===== src/rtl/regbank_burst.sv =====
// -----------------------------------------------------------------------------
// regbank_burst
//
// Register bank with two registered read ports and a single burst write
// port. A burst is opened with wr_start, carrying a start address and a
// length (beats minus one). The beats then stream in with a valid/ready
// handshake. The write pointer wraps modulo DEPTH. Holding read_write high
// pauses the burst without losing its place.
//
// Parameters
//   DATA_W  register/data width in bits
//   DEPTH   number of registers (power of two, >= 2)
//   LEN_W   width of the burst-length field
//
// Ports
//   clk, rst           clock, asynchronous active-high reset
//   read_write         0 = writes allowed, 1 = burst paused
//   wr_start           burst start request (honoured only in IDLE)
//   wr_addr, wr_len    burst start address and beats-minus-one
//   wr_valid, hrdatax1 write beat valid and data
//   wr_ready           beat accepted this cycle when high with wr_valid
//   wr_busy            burst in progress
//   wr_done            one-cycle pulse after the final beat
//   sr1, sr2           read addresses
//   rdata1, rdata2     registered read data (one-cycle latency)
//
// Configuration macro
//   REGBANK_BYPASS_EN  when defined, a read of the address being written in
//                      the same cycle returns the new beat (write-through).
//                      When undefined, the read returns the old contents.
// -----------------------------------------------------------------------------
module regbank_burst #(
   parameter int DATA_W = 32,
   parameter int DEPTH  = 16,
   parameter int LEN_W  = 4
) (
   input  logic                       clk,
   input  logic                       rst,
   input  logic                       read_write,
   input  logic                       wr_start,
   input  logic [$clog2(DEPTH)-1:0]   wr_addr,
   input  logic [LEN_W-1:0]           wr_len,
   input  logic                       wr_valid,
   input  logic [DATA_W-1:0]          hrdatax1,
   output logic                       wr_ready,
   output logic                       wr_busy,
   output logic                       wr_done,
   input  logic [$clog2(DEPTH)-1:0]   sr1,
   input  logic [$clog2(DEPTH)-1:0]   sr2,
   output logic [DATA_W-1:0]          rdata1,
   output logic [DATA_W-1:0]          rdata2
);

   localparam int AW = $clog2(DEPTH);

   typedef enum logic {IDLE, BURST} state_t;

   state_t              state_q;
   logic [AW-1:0]       ptr_q;
   logic [LEN_W-1:0]    cnt_q;
   logic                busy_q;
   logic                done_q;
   logic [DATA_W-1:0]   regs_q [DEPTH];
   logic [DATA_W-1:0]   rdata1_q, rdata2_q;
   logic [DATA_W-1:0]   rdata1_d, rdata2_d;
   logic                beatAccept;

   // wr_ready must respond in the same cycle that read_write changes, so it
   // is decoded directly from the state instead of being registered.
   assign wr_ready   = (state_q == BURST) && !read_write;
   assign beatAccept = wr_ready && wr_valid;

   assign wr_busy = busy_q;
   assign wr_done = done_q;
   assign rdata1  = rdata1_q;
   assign rdata2  = rdata2_q;

   // Burst control FSM. ptr/cnt are loaded on the start cycle and advance
   // only on accepted beats. A stall therefore holds them. busy/done are
   // registered alongside the state so they change on the same edge.
   always_ff @(posedge clk or posedge rst) begin
      if (rst) begin
         state_q <= IDLE;
         ptr_q   <= '0;
         cnt_q   <= '0;
         busy_q  <= 1'b0;
         done_q  <= 1'b0;
      end else begin
         done_q <= 1'b0;
         case (state_q)
            IDLE: begin
               if (wr_start && !read_write) begin
                  ptr_q   <= wr_addr;
                  cnt_q   <= wr_len;
                  state_q <= BURST;
                  busy_q  <= 1'b1;
               end
            end
            BURST: begin
               if (beatAccept) begin
                  ptr_q <= ptr_q + AW'(1);
                  if (cnt_q == '0) begin
                     state_q <= IDLE;
                     busy_q  <= 1'b0;
                     done_q  <= 1'b1;
                  end else begin
                     cnt_q <= cnt_q - LEN_W'(1);
                  end
               end
            end
            default: begin
               state_q <= IDLE;
               busy_q  <= 1'b0;
            end
         endcase
      end
   end

   // Storage array. Reset clears every register, including any a burst has
   // already written. This means an abandoned burst leaves no partial data.
   always_ff @(posedge clk or posedge rst) begin
      if (rst) begin
         for (int i = 0; i < DEPTH; i++) begin
            regs_q[i] <= '0;
         end
      end else if (beatAccept) begin
         regs_q[ptr_q] <= hrdatax1;
      end
   end

   // Read-port next values. With write-through enabled, a read that hits the
   // beat being written this cycle is forwarded from the write data.
   always_comb begin
      rdata1_d = regs_q[sr1];
      rdata2_d = regs_q[sr2];
`ifdef REGBANK_BYPASS_EN
      if (beatAccept && (sr1 == ptr_q)) begin
         rdata1_d = hrdatax1;
      end
      if (beatAccept && (sr2 == ptr_q)) begin
         rdata2_d = hrdatax1;
      end
`else
      rdata1_d = regs_q[sr1];
      rdata2_d = regs_q[sr2];
`endif
   end

   // Registered read ports. These update every cycle regardless of the FSM.
   always_ff @(posedge clk or posedge rst) begin
      if (rst) begin
         rdata1_q <= '0;
         rdata2_q <= '0;
      end else begin
         rdata1_q <= rdata1_d;
         rdata2_q <= rdata2_d;
      end
   end

endmodule


===== config.mk =====
export PLATFORM = ihp-sg13g2
export DESIGN_NAME = regbank_burst
export DESIGN_NICKNAME = d
export VERILOG_FILES = /design/src/rtl/regbank_burst.sv
export SDC_FILE = /design/constraint.sdc
export NUM_CORES = 1
export LEC_CHECK = 0
export BUFFER_PORTS_ARGS = -buffer_cell sg13g2_buf_2
export CAP_MARGIN = 20
export CORE_ASPECT_RATIO = 1.75
export CORE_MARGIN = 30
export CORE_UTILIZATION = 40
export CTS_CLUSTER_SIZE = 8
export DETAILED_ROUTE_END_ITERATION = 10
export HOLD_SLACK_MARGIN = 0.15
export MAX_ROUTING_LAYER = Metal4
export SYNTH_ARGS = -nofsm -noshare
export SYNTH_HDL_FRONTEND = slang
export SYNTH_SLANG_ARGS = --single-unit
export TNS_END_PERCENT = 50

===== constraint.sdc =====
create_clock -name clk -period 16.1 [get_ports clk]
set_clock_uncertainty 0.1 [all_clocks]
set_input_delay 4.025 -clock clk [delete_from_list [all_inputs] [get_ports clk]]
set_output_delay 4.025 -clock clk [all_outputs]
set_load 0.05 [all_outputs]

* Word-level counts from Yosys, hierarchy flattened
Cells that the tools add are included.
** Word-level totals
- Register bits after elaboration :: 587
- Input bits :: 53
- Output and inout bits :: 67
- Word-level logic and storage cells :: 73
** Cells by class
- $add $sub $neg :: 2
- Order comparisons :: 4
- Equality and inequality tests :: 4
- Multiplexer cells :: 27
- Bitwise gates (word level) :: 4
- Reductions and logical operators :: 9
** Operators by type and width (number)
- 512-bit bitwise mux :: 1
- 32-bit binary-select mux with 4-bit select :: 2
- 32-bit 2-to-1 mux :: 5
- 32-bit demux with 4-bit select :: 1
- 4-bit 2-to-1 mux :: 5
- 4-bit one-hot mux with 2 select lines :: 2
- 5-bit >= comparator (second input constant) :: 3
- 4-bit NOT with 5-bit output :: 3
- 1-bit 2-to-1 mux :: 9
- 3-bit AND reduction :: 2
- 5-bit by 1-bit less-than comparator with 1-bit output (second input constant) :: 1
- 4-bit by 1-bit adder with 4-bit output (second input constant) :: 1
- 1-bit logical AND :: 4
- 4-bit logical NOT :: 1
- 2-bit by 1-bit inequality test with 1-bit output (second input constant) :: 2
- 2-bit inequality test (second input constant) :: 2
- 1-bit one-hot mux with 2 select lines :: 2
- 4-bit by 1-bit subtractor with 4-bit output (second input constant) :: 1
- 2-bit AND reduction :: 1
- 1-bit logical NOT :: 1
- 1-bit NOT :: 1

* Depth between registers and ports, before layout
Gate-level depths: netlist of run 1.
- Depth in word-level cells :: 6
- Gate-level depth with buffers :: 8
- Gate-level depth less buffers :: 4

* Worst setup path after synthesis of run 1
No wires, ideal clock.
- Path kind :: input port to output port
- Start :: input read_write
- End :: output wr_ready
- Arrival :: 4.290 ns
- Required time :: 11.975 ns
- Slack :: 7.685 ns
- Stages on the path :: 2
- Path buffers :: 1
- Cell sequence :: buf_8 -> nor2b_2
** On the way
- Cells in the longest elaborated chain, start to end :: 2
** RTL lines
- start, declared :: RTL line 39 : input logic read_write,
- 1-bit logical NOT :: RTL line 70 : assign wr_ready = (state_q == BURST) && !read_write;
- 1-bit logical AND :: RTL line 70
- end, declared :: RTL line 45 : output logic wr_ready,
No other way between the ends.

* Worst setup path in the final report of run 1
Ends and elaborated chain as after synthesis.

==> flow_metrics.py, run 1 <==
metrics = {
    "sta": {
        "slew_viol_final": 0,
        "hold_violations": 0,
        "period_minus_slack_ns": 8.50,
        "timing.final.ws_setup_ns": 7.60,
        "worstMarginPinSlew_ns": 0.715,
        "max_freq_ghz": 0.118,
        "drv_fanout": 1,
        "setup_viol": 0,
        "tns_ns": 0,
        "finalCritPeriodShare_pct": 52.8,
        "slew_headroom_pct": 71.5,
        "rsz0062_at_grt": "false",
    },
    "critical_path": {
        "cp-end-kind": "output pin",
        "arrival_ns": 4.38,
        "endpoint": "wr_ready",
        "crit_required_ns": 11.98,
        "worstSetupPathType": "in2out",
        "startpoint": "read_write",
        "cp_max_fo": 6,
        "startpoint_type": "primary input",
        "reg2reg_from": "state_q",
        "ff2ff_setup_slack_ns": 13.39,
        "r2r-end": "regs_q[279]",
        "rr_worst_depth": 7,
    },
    "detailed_routing": {
        "routedWlPerCell_um": 53.4,
        "dr.pass1.iters": 5,
        "vias_per_cell": 8.15,
        "drtIter0Drc": 1075,
        "drc_errors": 0,
        "wirelength_mm": 118,
        "ant_nets": 0,
        "dr_total_vias": 17900,
    },
    "yosys": {
        "synth_top_area_share_pct": 52.9,
        "yosysSeqAreaShare_pct": 52.9,
        "syn_area_per_cell_um2": 29.0,
        "ys.warnings.count": 1,
        "synth_flop_cell": "dfrbpq_1",
        "netlist_area_um2": 54400,
        "synth_fp_nets": 1925,
        "synth.largest_area_cell": "dfrbpq_1",
        "synthTopCellsByArea": "dfrbpq_1, mux4_1, mux2_1, buf_16, a22oi_1",
        "synth_cells": 1872,
        "yosysUniqueCellTypes": 32,
        "synth.most_common_cell": "dfrbpq_1",
        "synth_common_cells": "dfrbpq_1, mux2_1, mux4_1",
        "synth_seq_cells": 587,
    },
    "clock_tree": {
        "clock_latency_ns": 0.33,
        "numCtsBuffers": 91,
        "clockBufferDepth": 3,
        "clkSinkCount": 587,
        "cts-root-buf": "buf_16",
        "hold_buffers": 0,
        "postCtsSetupBuffers": 0,
        "clk_pin_slew_ns": 0.03,
        "cts_tree": "built",
        "cts_repair_resize_count": 0,
        "htree_levels": 4,
    },
    "finish": {
        "layout-drive-gt1-share_pct": 10.8,
        "area_delta_synth_final_pct": 7.87,
        "nets": 2248,
        "utilization_pct": 43.5,
    },
    "run": {
        "max_cap_violations": 0,
    },
    "place": {
        "gp_congestion": 0.626,
        "post-dp-hpwl_mm": 86.4,
        "placement.io_buffers": 119,
        "dp_slack_ns": 7.59,
    },
    "die": {
        "pin_count": 120,
        "die-area_um2": 186000,
        "dieWidth_um": 339,
        "rows": 128,
        "coreArea_um2": 135000,
        "tap_cells": 0,
        "die_y_um": 548,
        "initial_core_util_pct": 40.4,
    },
    "status": {
        "violations": "fanout limit",
        "outcome": "complete, but fails checks",
    },
    "global_route": {
        "grt_remaining_overflow": 0,
        "antenna_found_initial": 1,
        "grt_pass1_wl_mm": 169,
        "grt_usage_pct": 11.1,
        "grt_pass1_vias": 19100,
        "grt_start_max_net_pins": 17,
    },
    "power": {
        "leakagePower_nw": 5200,
        "vdd_drop_max_mv": 1.41,
        "power.total_mw": 5.42,
        "cellPowerDensity_nw_per_um2": 92.4,
    },
    "hold_path": {
        "hold_class": "reg2reg",
    },
}
-- per-layer routing --
layer	vias to the layer above	wire [um]	global-route usage, %
Metal5	-	0	-
Metal4	0	3030	0.153
Metal3	400	50200	12.1
Metal2	8987	64400	20.8
Metal1	8551	-	-
-- logic make-up (layout without fill, tap and decap cells) --
logic type                Yosys count  count (layout)  share of synthesized area (%)
xor gates and xnor gates            2               2                         0.0534
buffers and inverters             242             570                           7.01
AOI/OAI and AO/OA                 146             146                           2.89
muxes                             773             773                           35.2
DFF                               587             587                           52.9
other                               0               1                              0
and+or+nand+nor                   122             122                           1.96
-- area by class of cell --
| class | count | area (um2) |
|---|---|---|
| repair buffers | 468 | 3610 |
| diodes | 1 | 5.44 |
| clock buffers | 98 | 4450 |
| flip-flops and latches | 587 | 28800 |
| fillers | 7423 | 76100 |
| multi-input cells | 1043 | 21800 |
| inverters | 4 | 21.8 |
-- stage by stage --
stage               std cells  hold WS [ns]  instance area [um2]
floorplan                1872         0.192                54400
global placement         2102         0.199                54200
detailed placement       2102         0.208                54200
CTS                      2200         0.215                58600
global route             2201         0.227                58600
finish                   2201         0.211                58600
-- flip-flops by register name (all words and copies together) (netlist names) --
register	flops
cnt_q	4
ptr_q	4
rdata1	32
rdata2	32
regs_q	512
state_q	1
wr_busy	1
wr_done	1
-- worst min-delay path by stage --
stage	from	endpoint	slack, ns	depth (start not counted)
after global routing	wr_busy	wr_busy	0.23	1
after detailed placement	wr_busy	wr_busy	0.21	1
final	wr_busy	wr_busy	0.21	1
after global placement	wr_busy	wr_busy	0.20	1
after floorplan	cnt_q[3]	cnt_q[3]	0.19	2
after CTS	wr_busy	wr_busy	0.22	1
-- layout by cell type (no fill, tap or decap), drive strengths merged --
cell       instances
or2                2
antennanp          1
a221oi             1
xnor2              2
and2               3
nand2b             5
nor2              20
mux4             256
buf              566
a22oi            129
nor4               1
nand3              1
a21o               3
o21ai              8
inv                4
a21oi              5
nand2             66
nor2b             11
or4                1
nand3b             2
nor3               5
mux2             517
nand4              5
dfrbpq           587
-- power breakdown --
group / internal [mW] / switching, mW / total [mW]
logic: 0.588 / 0.416 / 1.00
registers: 2.80 / 0.276 / 3.08
clock network: 0.883 / 0.447 / 1.33
total: 4.28 / 1.14 / 5.42
-- worst max-delay path, stage by stage --
cell and delay [ns]:
buf_2 0.08, nor2b_2 0.09, buf_2 0.17
Power figures use the tool's default switching activity.
==> inputs of run 2 (changes only) <==
- ABC_AREA: not set -> 1
- clock period: 16.1 -> 7.1 ns (I/O delays scaled with it)
==> flow_metrics.py, run 2 <==
metrics = {
    "status": {
        "outcome": "complete, but fails checks",
        "violations": "fanout limit",
    },
    "clock_tree": {
        "numCtsBuffers": 91,
        "clkSinkCount": 587,
        "clock_latency_ns": 0.34,
        "hold_buffers": 0,
        "clockBufferDepth": 3,
        "htree_levels": 4,
        "cts-root-buf": "buf_16",
        "postCtsSetupBuffers": 0,
        "cts_tree": "built",
        "cts_repair_resize_count": 0,
        "clk_pin_slew_ns": 0.02,
    },
    "yosys": {
        "ys.warnings.count": 1,
        "netlist_area_um2": 64100,
        "synth_cells": 4512,
        "syn_area_per_cell_um2": 14.2,
        "synth_flop_cell": "dfrbpq_1",
        "synthTopCellsByArea": "dfrbpq_1, nand2_1, nand3_1, o21ai_1, buf_16",
        "synth.most_common_cell": "nand2_1",
        "synth_top_area_share_pct": 44.8,
        "synth.largest_area_cell": "dfrbpq_1",
        "synth_seq_cells": 587,
        "yosysUniqueCellTypes": 24,
        "synth_fp_nets": 4565,
        "synth_common_cells": "nand2_1, nand3_1, dfrbpq_1",
        "yosysSeqAreaShare_pct": 44.8,
    },
    "detailed_routing": {
        "dr_total_vias": 32600,
        "drc_errors": 0,
        "vias_per_cell": 6.54,
        "routedWlPerCell_um": 31.6,
        "wirelength_mm": 158,
        "dr.pass1.iters": 5,
        "drtIter0Drc": 2525,
        "ant_nets": 0,
    },
    "finish": {
        "n_antenna_cell": 0,
        "area_delta_synth_final_pct": 4.77,
        "nets": 5032,
        "final_common_cell": "nand2_1",
        "layout-drive-gt1-share_pct": 7.04,
        "largest_reg_flops": 512,
        "largest_register": "regs_q",
        "final_cell_mix": "nand2_1, nand3_1, buf_1, dfrbpq_1, o21ai_1",
    },
    "power": {
        "p_sw_mw": 3.22,
        "power_frac_comb_pct": 20.1,
        "p_int_mw": 9.41,
        "pwr-share-clk_pct": 24.1,
        "cellPowerDensity_nw_per_um2": 188,
        "netSwitchingFraction_pct": 25.5,
        "pwr-share-seq_pct": 55.8,
        "vdd_drop_max_mv": 8.11,
        "leakagePower_nw": 6100,
    },
    "sta": {
        "hold_violations": 0,
        "period_minus_slack_ns": 3.94,
        "slew_headroom_pct": 84.9,
        "drv_fanout": 1,
        "finalCritPeriodShare_pct": 55.5,
        "setup_viol": 0,
        "worstMarginPinSlew_ns": 0.378,
        "rsz0062_at_grt": "false",
        "max_freq_ghz": 0.254,
        "whs_ns": 0.186,
        "tns_ns": 0,
        "slew_viol_final": 0,
    },
    "critical_path": {
        "cp_max_fo": 2,
        "crit_required_ns": 5.22,
        "worstSetupPathType": "in2out",
        "startpoint_type": "primary input",
        "arrival_ns": 2.07,
        "cp-end-kind": "output pin",
    },
    "die": {
        "tap_cells": 0,
        "rows": 140,
        "initial_core_util_pct": 40.1,
        "dieWidth_um": 363,
        "die_y_um": 590,
        "die-area_um2": 214000,
        "pin_count": 120,
        "coreArea_um2": 160000,
    },
    "place": {
        "gp_congestion": 0.610,
        "post-dp-hpwl_mm": 122,
        "placement.io_buffers": 119,
    },
    "run": {
        "max_cap_violations": 0,
    },
    "global_route": {
        "grt_usage_pct": 13.1,
        "grt_start_max_net_pins": 17,
        "grt_remaining_overflow": 0,
        "antenna_found_initial": 1,
        "grt_pass1_vias": 31100,
        "grt_pass1_wl_mm": 235,
    },
    "hold_path": {
        "hold_class": "reg2reg",
    },
}
run 2: cell types whose count changed in the layout (fill, tap and decap cells not counted), moves of 8 or more:
cell / delta
o21ai_1: +533
a22oi_1: -128
nand3b_1: +11
nand3_1: +743
nand2b_1: +138
nand2_2: +124
mux2_1: -517
nor2_1: +115
buf_1: +270
inv_1: +387
nor2_2: -8
nand2_1: +1351
a21oi_1: +42
mux4_1: -256
run 2: kinds of logic after synthesis:
kind of cell	share of synthesized area [%]
flip-flops	44.8
AND/OR/NAND/NOR	32.5
XOR/XNOR	0.0453
AO/OA/AOI/OAI	8.33
buffers and inverters	14.3
run 2: final timing paths:
| check | startpoint | end | slack, ns | cells past startpoint |
|---|---|---|---|---|
| worst min-delay path | regs_q[9] | regs_q[9] | 0.19 | 2 |
| worst min register to register | regs_q[9] | regs_q[9] | 0.19 | 2 |
| worst max register to register | state_q | regs_q[184] | 4.74 | 11 |
| min in group asynchronous | rst | regs_q[240] | 1.59 | 2 |
| worst max-delay path | read_write | wr_ready | 3.16 | 3 |
| max in group asynchronous | rst | regs_q[70] | 3.76 | 8 |
run 2: per-stage QoR:
step,instance area [um2],setup slack (ns),utilization (%),power [mW],instances
after floorplan,64100,0.0667,-,9.01,4512
after global placement,62800,3.15,39.2,9.53,4886
after detailed placement,62800,3.16,39.2,9.59,4886
after CTS,67200,3.16,42.0,12.6,4984
after global routing,67200,3.14,42.0,13.2,4984
final,67200,3.16,42.0,12.6,4984
run 2: final cells by class:
type / instances / area [um2]
flip-flops and latches: 587 / 28800
fillers: 10100 / 92800
multi-input cells: 3166 / 26200
inverters: 394 / 2180
clock buffers: 98 / 4450
repair buffers: 739 / 5580
run 2: power groups by stage:
| stage | combinational [mW] | clock, mW | sequential [mW] |
|---|---|---|---|
| floorplan | 1.94 | 0 | 7.07 |
| global placement | 2.45 | 0 | 7.07 |
| detailed placement | 2.51 | 0 | 7.08 |
| CTS | 2.53 | 3.05 | 7.05 |
| global route | 2.88 | 3.17 | 7.16 |
| finish | 2.55 | 3.04 | 7.05 |
run 2: worst max-delay path: stages:
cell and delay (ns):
buf_2 0.06, nor2_2 0.07, buf_2 0.16
run 2: routing by layer:
layer | global-route usage, % | wire (um)
Metal3 | 13.9 | 65400
Metal2 | 24.6 | 80600
Metal4 | 0.478 | 11700
Metal5 | - | 0
